File: src/rtl/poly_voice_engine.sv
// poly_voice_engine: polyphonic sawtooth voice core.
// Events allocate notes to NUM_VOICES slots; each sample tick the voices are swept one per
// clock, velocity-scaled, summed, saturated and strobed out.
// Optional feature macro: VOICE_STEAL_EN (round-robin voice stealing when all voices are busy).
module poly_voice_engine #(
  parameter int NUM_VOICES = 8,
  parameter int PHASE_W    = 24,
  parameter int OUT_W      = 16,
  parameter int CLK_DIV    = 1042
) (
  input  logic                      clk,
  input  logic                      reset,
  input  logic                      evt_valid,
  output logic                      evt_ready,
  input  logic                      evt_note_on,
  input  logic [6:0]                evt_note,
  input  logic [6:0]                evt_velocity,
  input  logic [PHASE_W-1:0]        evt_phase_inc,
  output logic signed [OUT_W-1:0]   sample_out,
  output logic                      sample_valid,
  output logic [NUM_VOICES-1:0]     active_voices,
  output logic                      note_dropped
);

  localparam int VW    = $clog2(NUM_VOICES);
  localparam int CW    = $clog2(CLK_DIV);
  localparam int ACC_W = 23 + VW;
  localparam int SHIFT = 7 + 16 - OUT_W;
  localparam int MAXV  = (1 << (OUT_W - 1)) - 1;
  localparam int MINV  = -(1 << (OUT_W - 1));

  typedef enum logic [1:0] {IDLE, SWEEP, SAT, OUT} state_t;

  state_t                   state, state_nxt;
  logic [CW-1:0]            cnt;
  logic                     tick;
  logic [VW-1:0]            vidx;
  logic signed [ACC_W-1:0]  acc;
  logic [PHASE_W-1:0]       phase [NUM_VOICES];
  logic [PHASE_W-1:0]       inc   [NUM_VOICES];
  logic [6:0]               vel   [NUM_VOICES];
  logic [6:0]               note  [NUM_VOICES];
  logic [NUM_VOICES-1:0]    active;

  logic                     hs, is_on, hit, free_any, alloc_ok;
  logic [VW-1:0]            hit_idx, free_idx, alloc_idx;
  logic [NUM_VOICES-1:0]    match_vec;
  logic signed [15:0]       saw;
  logic signed [23:0]       prod;
  logic signed [ACC_W-1:0]  shifted;
  logic signed [OUT_W-1:0]  clamped;

  assign tick          = (cnt == CW'(CLK_DIV - 1));
  assign hs            = evt_valid && evt_ready;
  assign is_on         = evt_note_on && (evt_velocity != 7'd0);
  assign active_voices = active;

  // Free-running sample tick divider
  always_ff @(posedge clk) begin
    if (reset)     cnt <= '0;
    else if (tick) cnt <= '0;
    else           cnt <= cnt + 1'b1;
  end

  // Sequencer state register; ready is registered so it is low while reset is applied
  always_ff @(posedge clk) begin
    if (reset) begin
      state     <= IDLE;
      evt_ready <= 1'b0;
    end else begin
      state     <= state_nxt;
      evt_ready <= (state_nxt == IDLE);
    end
  end

  // Sequencer next-state: IDLE -> SWEEP (one voice per clk) -> SAT -> OUT
  always_comb begin
    state_nxt = state;
    case (state)
      IDLE:    if (tick) state_nxt = SWEEP;
      SWEEP:   if (vidx == VW'(NUM_VOICES - 1)) state_nxt = SAT;
      SAT:     state_nxt = OUT;
      OUT:     state_nxt = IDLE;
      default: state_nxt = IDLE;
    endcase
  end

  // Lowest-index matching voice and lowest-index free voice (scan downward, last write wins)
  always_comb begin
    hit       = 1'b0;
    hit_idx   = '0;
    free_any  = 1'b0;
    free_idx  = '0;
    match_vec = '0;
    for (int i = NUM_VOICES - 1; i >= 0; i--) begin
      match_vec[i] = active[i] && (note[i] == evt_note);
      if (match_vec[i]) begin
        hit     = 1'b1;
        hit_idx = VW'(i);
      end
      if (!active[i]) begin
        free_any = 1'b1;
        free_idx = VW'(i);
      end
    end
  end

`ifdef VOICE_STEAL_EN
  logic [VW-1:0] steal_ptr;

  assign alloc_ok     = 1'b1;
  assign alloc_idx    = hit ? hit_idx : (free_any ? free_idx : steal_ptr);
  assign note_dropped = 1'b0;

  // Round-robin victim pointer, advanced only when a voice is actually stolen
  always_ff @(posedge clk) begin
    if (reset)
      steal_ptr <= '0;
    else if (hs && is_on && !hit && !free_any)
      steal_ptr <= (steal_ptr == VW'(NUM_VOICES - 1)) ? '0 : steal_ptr + 1'b1;
  end
`else
  assign alloc_ok     = hit || free_any;
  assign alloc_idx    = hit ? hit_idx : free_idx;
  assign note_dropped = hs && is_on && !hit && !free_any && !reset;
`endif

  assign saw  = {~phase[vidx][PHASE_W-1], phase[vidx][PHASE_W-2 -: 15]};
  assign prod = 24'(saw) * 24'($signed({1'b0, vel[vidx]}));

  // Voice table, sweep accumulator and event application (events only land in IDLE)
  always_ff @(posedge clk) begin
    if (reset) begin
      for (int i = 0; i < NUM_VOICES; i++) begin
        phase[i] <= '0;
        inc[i]   <= '0;
        vel[i]   <= '0;
        note[i]  <= '0;
      end
      active <= '0;
      acc    <= '0;
      vidx   <= '0;
    end else begin
      if (state == IDLE && tick) begin
        acc  <= '0;
        vidx <= '0;
      end
      if (state == SWEEP) begin
        if (active[vidx]) begin
          acc         <= acc + ACC_W'(prod);
          phase[vidx] <= phase[vidx] + inc[vidx];
        end
        vidx <= vidx + 1'b1;
      end
      if (hs) begin
        if (is_on) begin
          if (alloc_ok) begin
            active[alloc_idx] <= 1'b1;
            note[alloc_idx]   <= evt_note;
            vel[alloc_idx]    <= evt_velocity;
            inc[alloc_idx]    <= evt_phase_inc;
            phase[alloc_idx]  <= '0;
          end
        end else begin
          for (int i = 0; i < NUM_VOICES; i++)
            if (match_vec[i]) active[i] <= 1'b0;
        end
      end
    end
  end

  // Scale the mix down to OUT_W and clamp to the signed output range
  always_comb begin
    shifted = acc >>> SHIFT;
    if (shifted > ACC_W'(MAXV))      clamped = OUT_W'(MAXV);
    else if (shifted < ACC_W'(MINV)) clamped = OUT_W'(MINV);
    else                             clamped = shifted[OUT_W-1:0];
  end

  // Sample register and strobe; strobe is high during OUT
  always_ff @(posedge clk) begin
    if (reset) begin
      sample_out   <= '0;
      sample_valid <= 1'b0;
    end else begin
      sample_valid <= (state == SAT);
      if (state == SAT) sample_out <= clamped;
    end
  end

endmodule

File: config.mk
export PLATFORM = ihp-sg13g2
export DESIGN_NAME = poly_voice_engine
export DESIGN_NICKNAME = d
export VERILOG_FILES = /design/src/rtl/poly_voice_engine.sv
export SDC_FILE = /design/constraint.sdc
export NUM_CORES = 1
export LEC_CHECK = 0
export BUFFER_PORTS_ARGS = -buffer_cell sg13g2_buf_2
export CORE_UTILIZATION = 45
export DETAILED_ROUTE_END_ITERATION = 10
export GPL_ROUTABILITY_DRIVEN = 1
export GPL_TIMING_DRIVEN = 0
export PLACE_DENSITY = 0.72
export SKIP_CTS_REPAIR_TIMING = 1
export SLEW_MARGIN = 15
export SYNTH_ARGS = -nofsm -noshare
export SYNTH_HDL_FRONTEND = slang
export SYNTH_SLANG_ARGS = --single-unit
File: constraint.sdc
create_clock -name clk -period 8.8 [get_ports clk]
set_input_delay 2.64 -clock clk [delete_from_list [all_inputs] [get_ports clk]]
set_output_delay 2.64 -clock clk [all_outputs]
set_load 0.02 [all_outputs]
==> results of run 1 <==
## power by group through the flow
stage	logic [mW]	clock network, mW	registers [mW]
6_report	0.272	2.43	3.51
5_1_grt	0.294	2.51	3.50
4_1_cts	0.263	2.42	3.51
3_5_place_dp	0.262	0	3.53
3_3_place_gp	0.246	0	3.53
2_1_floorplan	0.188	0	3.53
## critical path, delay by kind of cell, from the launching register on
| kind | cells | cell delay [ps] |
|---|---|---|
| compound gates | 4 | 730 |
| xor+xnor | 2 | 390 |
| buf+inv | 22 | 6080 |
| flops | 1 | 180 |
| mux | 1 | 360 |
| simple gates | 4 | 400 |
## cells by family after synthesis
family / share of synthesized area [%]
compound gates: 12.9
xor+xnor: 6.91
buf+inv: 8.17
flops: 39.5
mux: 8.88
other cells: 0.0103
simple gates: 23.7
## layout make-up
| type | count | share of cell area [%] |
|---|---|---|
| Clock buffer | 97 | 5.41 |
| Sequential cell | 567 | 34.2 |
| Tie cell | 567 | 5.06 |
| Inverter | 73 | 0.495 |
| Buffer | 563 | 6.57 |
| Timing Repair Buffer | 330 | 3.01 |
| Clock inverter | 1 | 0.00669 |
| Multi-Input combinational cell | 3370 | 45.3 |
## routing by layer
layer	GRT usage, %	up-vias
Metal5	0.101	-
Metal2	31.5	17000
Metal4	1.01	61
Metal3	20.2	1870
Metal1	-	17400
## cells in the final DEF (no fill, tap or decap), types with 4 or more instances in the layout
cell type,n
a22oi_1,38
nor3_1,43
nor4_1,12
mux4_1,129
buf_8,45
dfrbpq_1,567
or2_1,39
nand4_1,54
o21ai_1,621
and3_1,20
buf_4,25
nor2_1,181
mux2_2,4
a21o_1,43
xor2_1,76
mux2_1,69
a21oi_1,223
nand2_1,617
xnor2_1,259
nand3b_1,211
nand2b_1,354
nor2b_1,165
nand3_1,105
inv_1,71
buf_2,71
tiehi,567
or3_1,13
buf_1,745
a221oi_1,29
buf_16,104
and2_1,49
## path summary, 6_finish.rpt
| kind | startpoint | end | slack [ps] |
|---|---|---|---|
| max reg2reg | flip-flop | phase[7][22] | 460 |
| max | flip-flop | phase[7][22] | 460 |
| min reg2reg | sample_out[2] | sample_out[2] | 290 |
| min | sample_out[2] | sample_out[2] | 290 |
## flip-flops by register name (all words and copies together), names as in the netlist, 2 cells and up, named ones only
register,count
vel,56
note,56
active_voices,8
phase,192
inc,192
cnt,11
sample_out,16
acc,26
vidx,3
state,2
## through the flow
step	hold WS (ps)	total power [mW]
after floorplan	277	3.72
after global placement	284	3.78
after detailed placement	289	3.80
after CTS	297	6.19
after global routing	306	6.31
final	291	6.21
==> impl_metrics.json, run 1 <==
{
  "crit_fanout": 8,
  "metal3_length_mm": 81.2,
  "finalHoldViolations": 0,
  "detail-route-antenna-nets": 0,
  "p_per_area_nw_per_um2": 76.3,
  "hold_path_class": "reg2reg",
  "drt-metal2-wl_mm": 90.6,
  "ff2ff_path_depth": 33,
  "cpMostUsedCell": "buf_1",
  "top_layer_used": "Metal5",
  "vias": 36300,
  "cts_buffer_depth": 3,
  "crit_required_ps": 9010,
  "die_h_um": 430,
  "die_area_um2": 185000,
  "core_area_um2": 155000,
  "routed_wl_mm": 188,
  "clock-sinks": 567,
  "fin_ws_ps": 459,
  "hpwl_mm": 150,
  "nets": 5602,
  "end_kind": "flip-flop",
  "die_w_um": 430,
  "final.period_utilization_pct": 94.8,
  "skew_ps": 33.6,
  "setup_tns_ps": 0,
  "max_stage_delay_ps": 420,
  "pwr-share-clk_pct": 39.2,
  "critical_path_arrival_ps": 8550,
  "place_area_um2": 76900,
  "overflow": 0,
  "initial_core_util_pct": 45.3,
  "finalInstanceArea_um2": 81300,
  "cts_tree": "done",
  "clkLatencyLatePin_ps": 350,
  "syn_area_per_cell_um2": 15.4,
  "hold_depth": 2,
  "n_tap_cell": 0,
  "ys_top_cells_by_count": "o21ai_1, nand2_1, dfrbpq_1",
  "multi_input_area_um2": 36800,
  "ys_seq_area_share_pct": 39.5,
  "min_period_ps": 8340,
  "p_int_mw": 5.21,
  "fmaxAchievable_mhz": 120,
  "yosysWarnings": 1,
  "syn_area_um2": 70400,
  "gp_congestion": 0.486,
  "final_cells": 5568,
  "cpMaxStageDelayCell": "buf_1",
  "grt_max_degree": 17,
  "drv_fanout": 1,
  "row_count": 104,
  "cts_root_buf": "buf_16",
  "io_pins": 69,
  "h-tree-depth": 4,
  "wire_per_inst_um": 33.9,
  "numCtsBuffers": 88,
  "grt_pass1_vias": 34700,
  "place_ws_ps": 391,
  "setup_viol": 0,
  "antenna_found_initial": 1,
  "route.detailed.drc": 0,
  "worstMarginPinSlew_ps": 594,
  "syn_to_final_growth_pct": 15.6,
  "switching_share_pct": 16.1,
  "synth_area_leader_cell": "dfrbpq_1",
  "p_switching_uw": 998,
  "ys_top_cells_by_area": "dfrbpq_1, o21ai_1, mux4_1, nand2_1, xnor2_1",
  "maxCapViolCount": 0,
  "p_seq_share_pct": 56.5,
  "track_usage_pct": 12.9,
  "syn_inst": 4574,
  "worst_setup_path_start_kind": "flip-flop",
  "netlist.area_leader.share_pct": 39.5,
  "comb_power_share_pct": 4.4,
  "drtIter0Drc": 3256,
  "synthDistinctLibCells": 40,
  "drt_first_pass_iters": 5,
  "slew_violations": 0,
  "antennaDiodeCount": 0,
  "power.leakage_nw": 5050,
  "rsz0062_at_grt": "false",
  "ys_ff_latch": 567,
  "fillers": 8710,
  "yosysMostFrequentCell": "o21ai_1",
  "finalCoreUtilization_pct": 52.4,
  "dpl.cell_count": 5468,
  "status": "finished, violations left",
  "vdd_drop_max_mv": 2.11,
  "routed_via_density": 6.52,
  "port-buffer-count": 29,
  "ff_latch_area_um2": 27800,
  "violations": "max-fanout violations",
  "relSlewSlack_pct": 76.3,
  "grt_pass1_wl_mm": 273,
  "path_class": "reg2reg",
  "clkSlewWorstSetupHoldPaths_ps": 30,
  "synth_ff_type": "dfrbpq_1",
  "routed-wl-metal4_mm": 15.8,
  "drive_gt1_share_pct": 4.71
}
Note: power is estimated with default switching activity, not from simulation.
==> inputs of run 2 (changes only) <==
--- a/config.mk
+++ b/config.mk
@@ -6,11 +6,11 @@
 export NUM_CORES = 1
 export LEC_CHECK = 0
 export BUFFER_PORTS_ARGS = -buffer_cell sg13g2_buf_2
-export CORE_UTILIZATION = 45
+export CORE_UTILIZATION = 65
 export DETAILED_ROUTE_END_ITERATION = 10
 export GPL_ROUTABILITY_DRIVEN = 1
 export GPL_TIMING_DRIVEN = 0
-export PLACE_DENSITY = 0.72
+export PLACE_DENSITY = 0.94
 export SKIP_CTS_REPAIR_TIMING = 1
 export SLEW_MARGIN = 15
 export SYNTH_ARGS = -nofsm -noshare
==> run 2 against run 1 <==
  * The flow still finishes with violations (max-fanout violations)
  * Count of clock-buffer cells in the layout unchanged
  * Global-route usage increased by 8.1 points
  * Largest cell class unchanged
  * Setup slack got worse by 210 ps
  * Cell area about the same
  * Maximum frequency decreased by 2.4%
  * Critical path depth unchanged
  * Die area decreased by 28%
  * Clock power about the same
  * Via count increased by 16%
  * Sequential power about the same
  * First-iteration DRC count increased by 68%
  * Largest power group unchanged
  * Worst hold slack improved by 2.9 ps
==> impl_metrics.json, run 2 (same netlist as run 1, synthesis figures left out) <==
{
  "multi_input_area_um2": 36800,
  "power.leakage_nw": 2230,
  "cpMaxStageDelayCell": "buf_1",
  "nets": 5602,
  "grt_pass1_vias": 38300,
  "final_cell_mix": "buf_1, o21ai_1, nand2_1",
  "final_common_cell": "buf_1",
  "die_w_um": 364,
  "critical_path_arrival_ps": 8730,
  "syn_to_final_growth_pct": 15.6,
  "die_area_um2": 133000,
  "path_class": "reg2reg",
  "io_pins": 69,
  "crit_required_ps": 8990,
  "min_period_ps": 8550,
  "routed_wl_mm": 221,
  "vdd_drop_max_mv": 3.34,
  "r2r-end": "phase[3][22]",
  "drtIter0Drc": 5454,
  "worstMarginPinSlew_ps": 631,
  "fin_ws_ps": 254,
  "r2r_slack_ps": 250,
  "maxCapViolCount": 0,
  "clock-sinks": 567,
  "finalHoldViolations": 0,
  "initial_core_util_pct": 65.9,
  "gp_congestion": 0.537,
  "rsz0062_at_grt": "false",
  "violations": "max-fanout violations",
  "skew_ps": 12.9,
  "final.period_utilization_pct": 97.1,
  "port-buffer-count": 29,
  "drv_fanout": 1,
  "numCtsBuffers": 88,
  "fmaxAchievable_mhz": 117,
  "antennaDiodeCount": 0,
  "n_tap_cell": 0,
  "die_h_um": 364,
  "crit_fanout": 8,
  "drive_gt1_share_pct": 4.69,
  "route.detailed.drc": 0,
  "worst_setup_path_start_kind": "flip-flop",
  "cts_buffer_depth": 3,
  "overflow": 0,
  "hpwl_mm": 152,
  "crit_buf_inv": 22,
  "dpl.cell_count": 5470,
  "cts_tree": "done",
  "p_per_area_nw_per_um2": 76.9,
  "fillers": 3881,
  "max_stage_delay_ps": 450,
  "core_area_um2": 107000,
  "antenna_found_initial": 0,
  "cpMostUsedCell": "buf_1",
  "end_kind": "flip-flop",
  "hold_path_class": "reg2reg",
  "routed_via_density": 7.54,
  "place_ws_ps": 684,
  "cpLargestDelayFamily": "buffers and inverters",
  "drt_first_pass_iters": 6,
  "slew_violations": 0,
  "ff_latch_area_um2": 27800,
  "status": "finished, violations left",
  "endpoint": "phase[3][22]",
  "cts_root_buf": "buf_16",
  "h-tree-depth": 4,
  "setup_viol": 0,
  "grt_max_degree": 17,
  "row_count": 86,
  "grt_pass1_wl_mm": 317,
  "largestRegisters": "inc: 192 flops, phase: 192 flops",
  "detail-route-antenna-nets": 0,
  "clkSlewWorstSetupHoldPaths_ps": 30,
  "relSlewSlack_pct": 74.8,
  "ff2ff_path_depth": 33,
  "wire_per_inst_um": 39.6,
  "finalCoreUtilization_pct": 76.2,
  "setup_tns_ps": 0,
  "track_usage_pct": 21.1,
  "worstSetupPathDepth": 33,
  "clkLatencyLatePin_ps": 340,
  "final_cells": 5568,
  "vias": 42000
}
run 2: worst min-delay path, delay by kind of cell (launching register included):
family	cells	cell delay [ps]
DFF	1	180
and+or+nand+nor	1	30
AOI/OAI and AO/OA	1	50
run 2: through the flow:
step	cell area, um^2	power [mW]	hold WS [ps]
finish	81300	6.25	294
global route	81300	6.31	310
CTS	81300	6.19	297
detailed placement	76900	3.79	285
global placement	74700	3.77	284
floorplan	74500	3.72	277
run 2: area by class of cell:
cell class | instances | share of cell area [%]
Buffer | 563 | 6.57
Clock inverter | 1 | 0.00669
Sequential cell | 567 | 34.2
Multi-Input combinational cell | 3370 | 45.3
Clock buffer | 97 | 5.41
Inverter | 73 | 0.495
Tie cell | 567 | 5.06
Timing Repair Buffer | 330 | 3.01
run 2: worst min-delay path by stage:
| stage | depth (start not counted) | slack (ps) | to | start |
|---|---|---|---|---|
| finish | 2 | 290 | sample_out[10] | sample_out[10] |
| global route | 2 | 310 | inc[2][6] | inc[2][6] |
| CTS | 2 | 300 | sample_out[10] | sample_out[10] |
| detailed placement | 2 | 290 | sample_out[12] | sample_out[12] |
| global placement | 2 | 280 | sample_out[10] | sample_out[10] |
| floorplan | 2 | 280 | inc[4][23] | inc[4][23] |
run 2: where the power goes:
group | switching, mW | internal [mW] | total, mW
Sequential | 0.00418 | 3.50 | 3.51
Clock | 0.857 | 1.60 | 2.46
Combinational | 0.185 | 0.103 | 0.289
run 2: layer usage:
layer   track usage [%]  wire (um)
Metal2             50.5      90200
Metal3             27.6      80300
Metal4             9.03      48200
Metal5            0.196       1940
==> inputs of run 3 (changes only) <==
--- a/config.mk
+++ b/config.mk
@@ -6,11 +6,13 @@
 export NUM_CORES = 1
 export LEC_CHECK = 0
 export BUFFER_PORTS_ARGS = -buffer_cell sg13g2_buf_2
-export CORE_UTILIZATION = 65
+export CELL_PAD_IN_SITES_DETAIL_PLACEMENT = 0
+export CELL_PAD_IN_SITES_GLOBAL_PLACEMENT = 1
+export CORE_UTILIZATION = 55
 export DETAILED_ROUTE_END_ITERATION = 10
 export GPL_ROUTABILITY_DRIVEN = 1
 export GPL_TIMING_DRIVEN = 0
-export PLACE_DENSITY = 0.94
+export PLACE_DENSITY = 0.95
 export SKIP_CTS_REPAIR_TIMING = 1
 export SLEW_MARGIN = 15
 export SYNTH_ARGS = -nofsm -noshare
==> run 3 against run 2 <==
  * The run still ends with max-fanout violations unresolved
  * Register-to-register slack better by 140 ps
  * Combinational power is 6% lower
  * Largest cell class unchanged
  * Highest routed layer unchanged
  * Via count fell by 13%
  * Wire length shrank 16%
  * Maximum frequency increased by 1.7%
==> impl_metrics.json, run 3 (same netlist as run 1, synthesis figures left out) <==
{
  "worstMarginPinSlew_ps": 629,
  "vias": 36300,
  "comb_power_share_pct": 4.4,
  "clkLatencyLatePin_ps": 370,
  "grt_pass1_vias": 34600,
  "antenna_found_initial": 2,
  "cts_root_buf": "buf_16",
  "row_count": 94,
  "die_h_um": 393,
  "p_switching_uw": 992,
  "cts_tree": "done",
  "track_usage_pct": 15.4,
  "cpMaxStageDelayCell": "buf_1",
  "min_period_ps": 8410,
  "final.period_utilization_pct": 95.5,
  "finalInstanceArea_um2": 81300,
  "p_seq_share_pct": 56.5,
  "syn_to_final_growth_pct": 15.6,
  "h-tree-depth": 4,
  "worst_setup_path_start_kind": "flip-flop",
  "slew_violations": 0,
  "power.leakage_nw": 3310,
  "final_common_cell": "buf_1",
  "routed-wl-metal4_mm": 17.9,
  "r2r_slack_ps": 390,
  "detail-route-antenna-nets": 0,
  "wire_per_inst_um": 33.4,
  "setup_tns_ps": 0,
  "n_tap_cell": 0,
  "setup_viol": 0,
  "final_cell_mix": "buf_1, o21ai_1, nand2_1",
  "place_area_um2": 76900,
  "cts_buffer_depth": 3,
  "fillers": 6366,
  "skew_ps": 53.7,
  "finalHoldViolations": 0,
  "numCtsBuffers": 88,
  "metal3_length_mm": 77.0,
  "vdd_drop_max_mv": 4.03,
  "r2r-end": "phase[7][22]",
  "antennaDiodeCount": 0,
  "route.detailed.drc": 0,
  "crit_required_ps": 8980,
  "hold_path_class": "reg2reg",
  "initial_core_util_pct": 55.5,
  "routed_via_density": 6.52,
  "overflow": 0,
  "clock-sinks": 567,
  "grt_max_degree": 17,
  "pwr-share-clk_pct": 39.1,
  "drv_fanout": 1,
  "hpwl_mm": 148,
  "drt_first_pass_iters": 5,
  "drtIter0Drc": 3295,
  "max_stage_delay_ps": 460,
  "endpoint": "phase[7][22]",
  "violations": "max-fanout violations",
  "end_kind": "flip-flop",
  "multi_input_area_um2": 36800,
  "crit_fanout": 8,
  "switching_share_pct": 16.0,
  "p_per_area_nw_per_um2": 76.2,
  "routed_wl_mm": 186,
  "relSlewSlack_pct": 74.9,
  "drive_gt1_share_pct": 4.69,
  "clkSlewWorstSetupHoldPaths_ps": 20,
  "fmaxAchievable_mhz": 119,
  "p_int_mw": 5.21,
  "critical_path_arrival_ps": 8580,
  "rsz0062_at_grt": "false",
  "port-buffer-count": 29,
  "drt-metal2-wl_mm": 90.0,
  "nets": 5602,
  "maxCapViolCount": 0,
  "core_area_um2": 127000,
  "grt_pass1_wl_mm": 271,
  "path_class": "reg2reg",
  "die_w_um": 393,
  "die_area_um2": 154000,
  "cpMostUsedCell": "buf_1",
  "worstHoldStart": "sample_out[12]",
  "largestRegisters": "inc: 192 flops, phase: 192 flops",
  "gp_congestion": 0.514,
  "ff2ff_path_depth": 33,
  "io_pins": 69,
  "top_layer_used": "Metal5",
  "status": "finished, violations left",
  "ff_latch_area_um2": 27800
}
## run 3: through the flow
step           instances  setup slack, ps  power (mW)  hold slack [ps]  utilization (%)
2_1_floorplan       5140             2320        3.72              277                -
3_3_place_gp        5169             1900        3.78              282             58.9
3_5_place_dp        5469              551        3.80              286             60.6
4_1_cts             5567              510        6.18              293             64.1
5_1_grt             5568             50.8        6.30              309             64.1
6_report            5568              395        6.20              288             64.1
## run 3: worst min path at each step
stage                     end  depth (start not counted)
2_1_floorplan      inc[4][23]                          2
3_3_place_gp   sample_out[14]                          2
3_5_place_dp   sample_out[10]                          2
4_1_cts        sample_out[13]                          2
5_1_grt        sample_out[13]                          2
6_report       sample_out[12]                          2
## run 3: final cells by class
type                       count  share of cell area (%)
buffer                       563                    6.57
clock buffer                  97                    5.41
clock inverter                 1                 0.00669
inverter                      73                   0.495
multi-input combinational   3370                    45.3
sequential                   567                    34.2
tie                          567                    5.06
timing repair buffer         330                    3.01
## run 3: worst max-delay path: cells and delay by family (launching register included)
family / cells / cell delay [ps]
buffers and inverters: 22 / 6170
AOI/OAI and AO/OA: 5 / 920
and+or+nand+nor: 4 / 360
muxes: 1 / 350
xor gates and xnor gates: 1 / 200
DFF: 1 / 190
## run 3: power by group through the flow
stage	clock, mW	combinational, mW	sequential (mW)
finish	2.42	0.271	3.51
global route	2.50	0.294	3.51
CTS	2.41	0.263	3.51
detailed placement	0	0.261	3.53
global placement	0	0.246	3.53
floorplan	0	0.188	3.53
## run 3: per-layer routing
metal   GRT usage (%)  up-vias
Metal5          0.290        -
Metal3           22.9     1864
Metal2           38.3    16900
Metal1              -    17400
Metal4           1.80       70
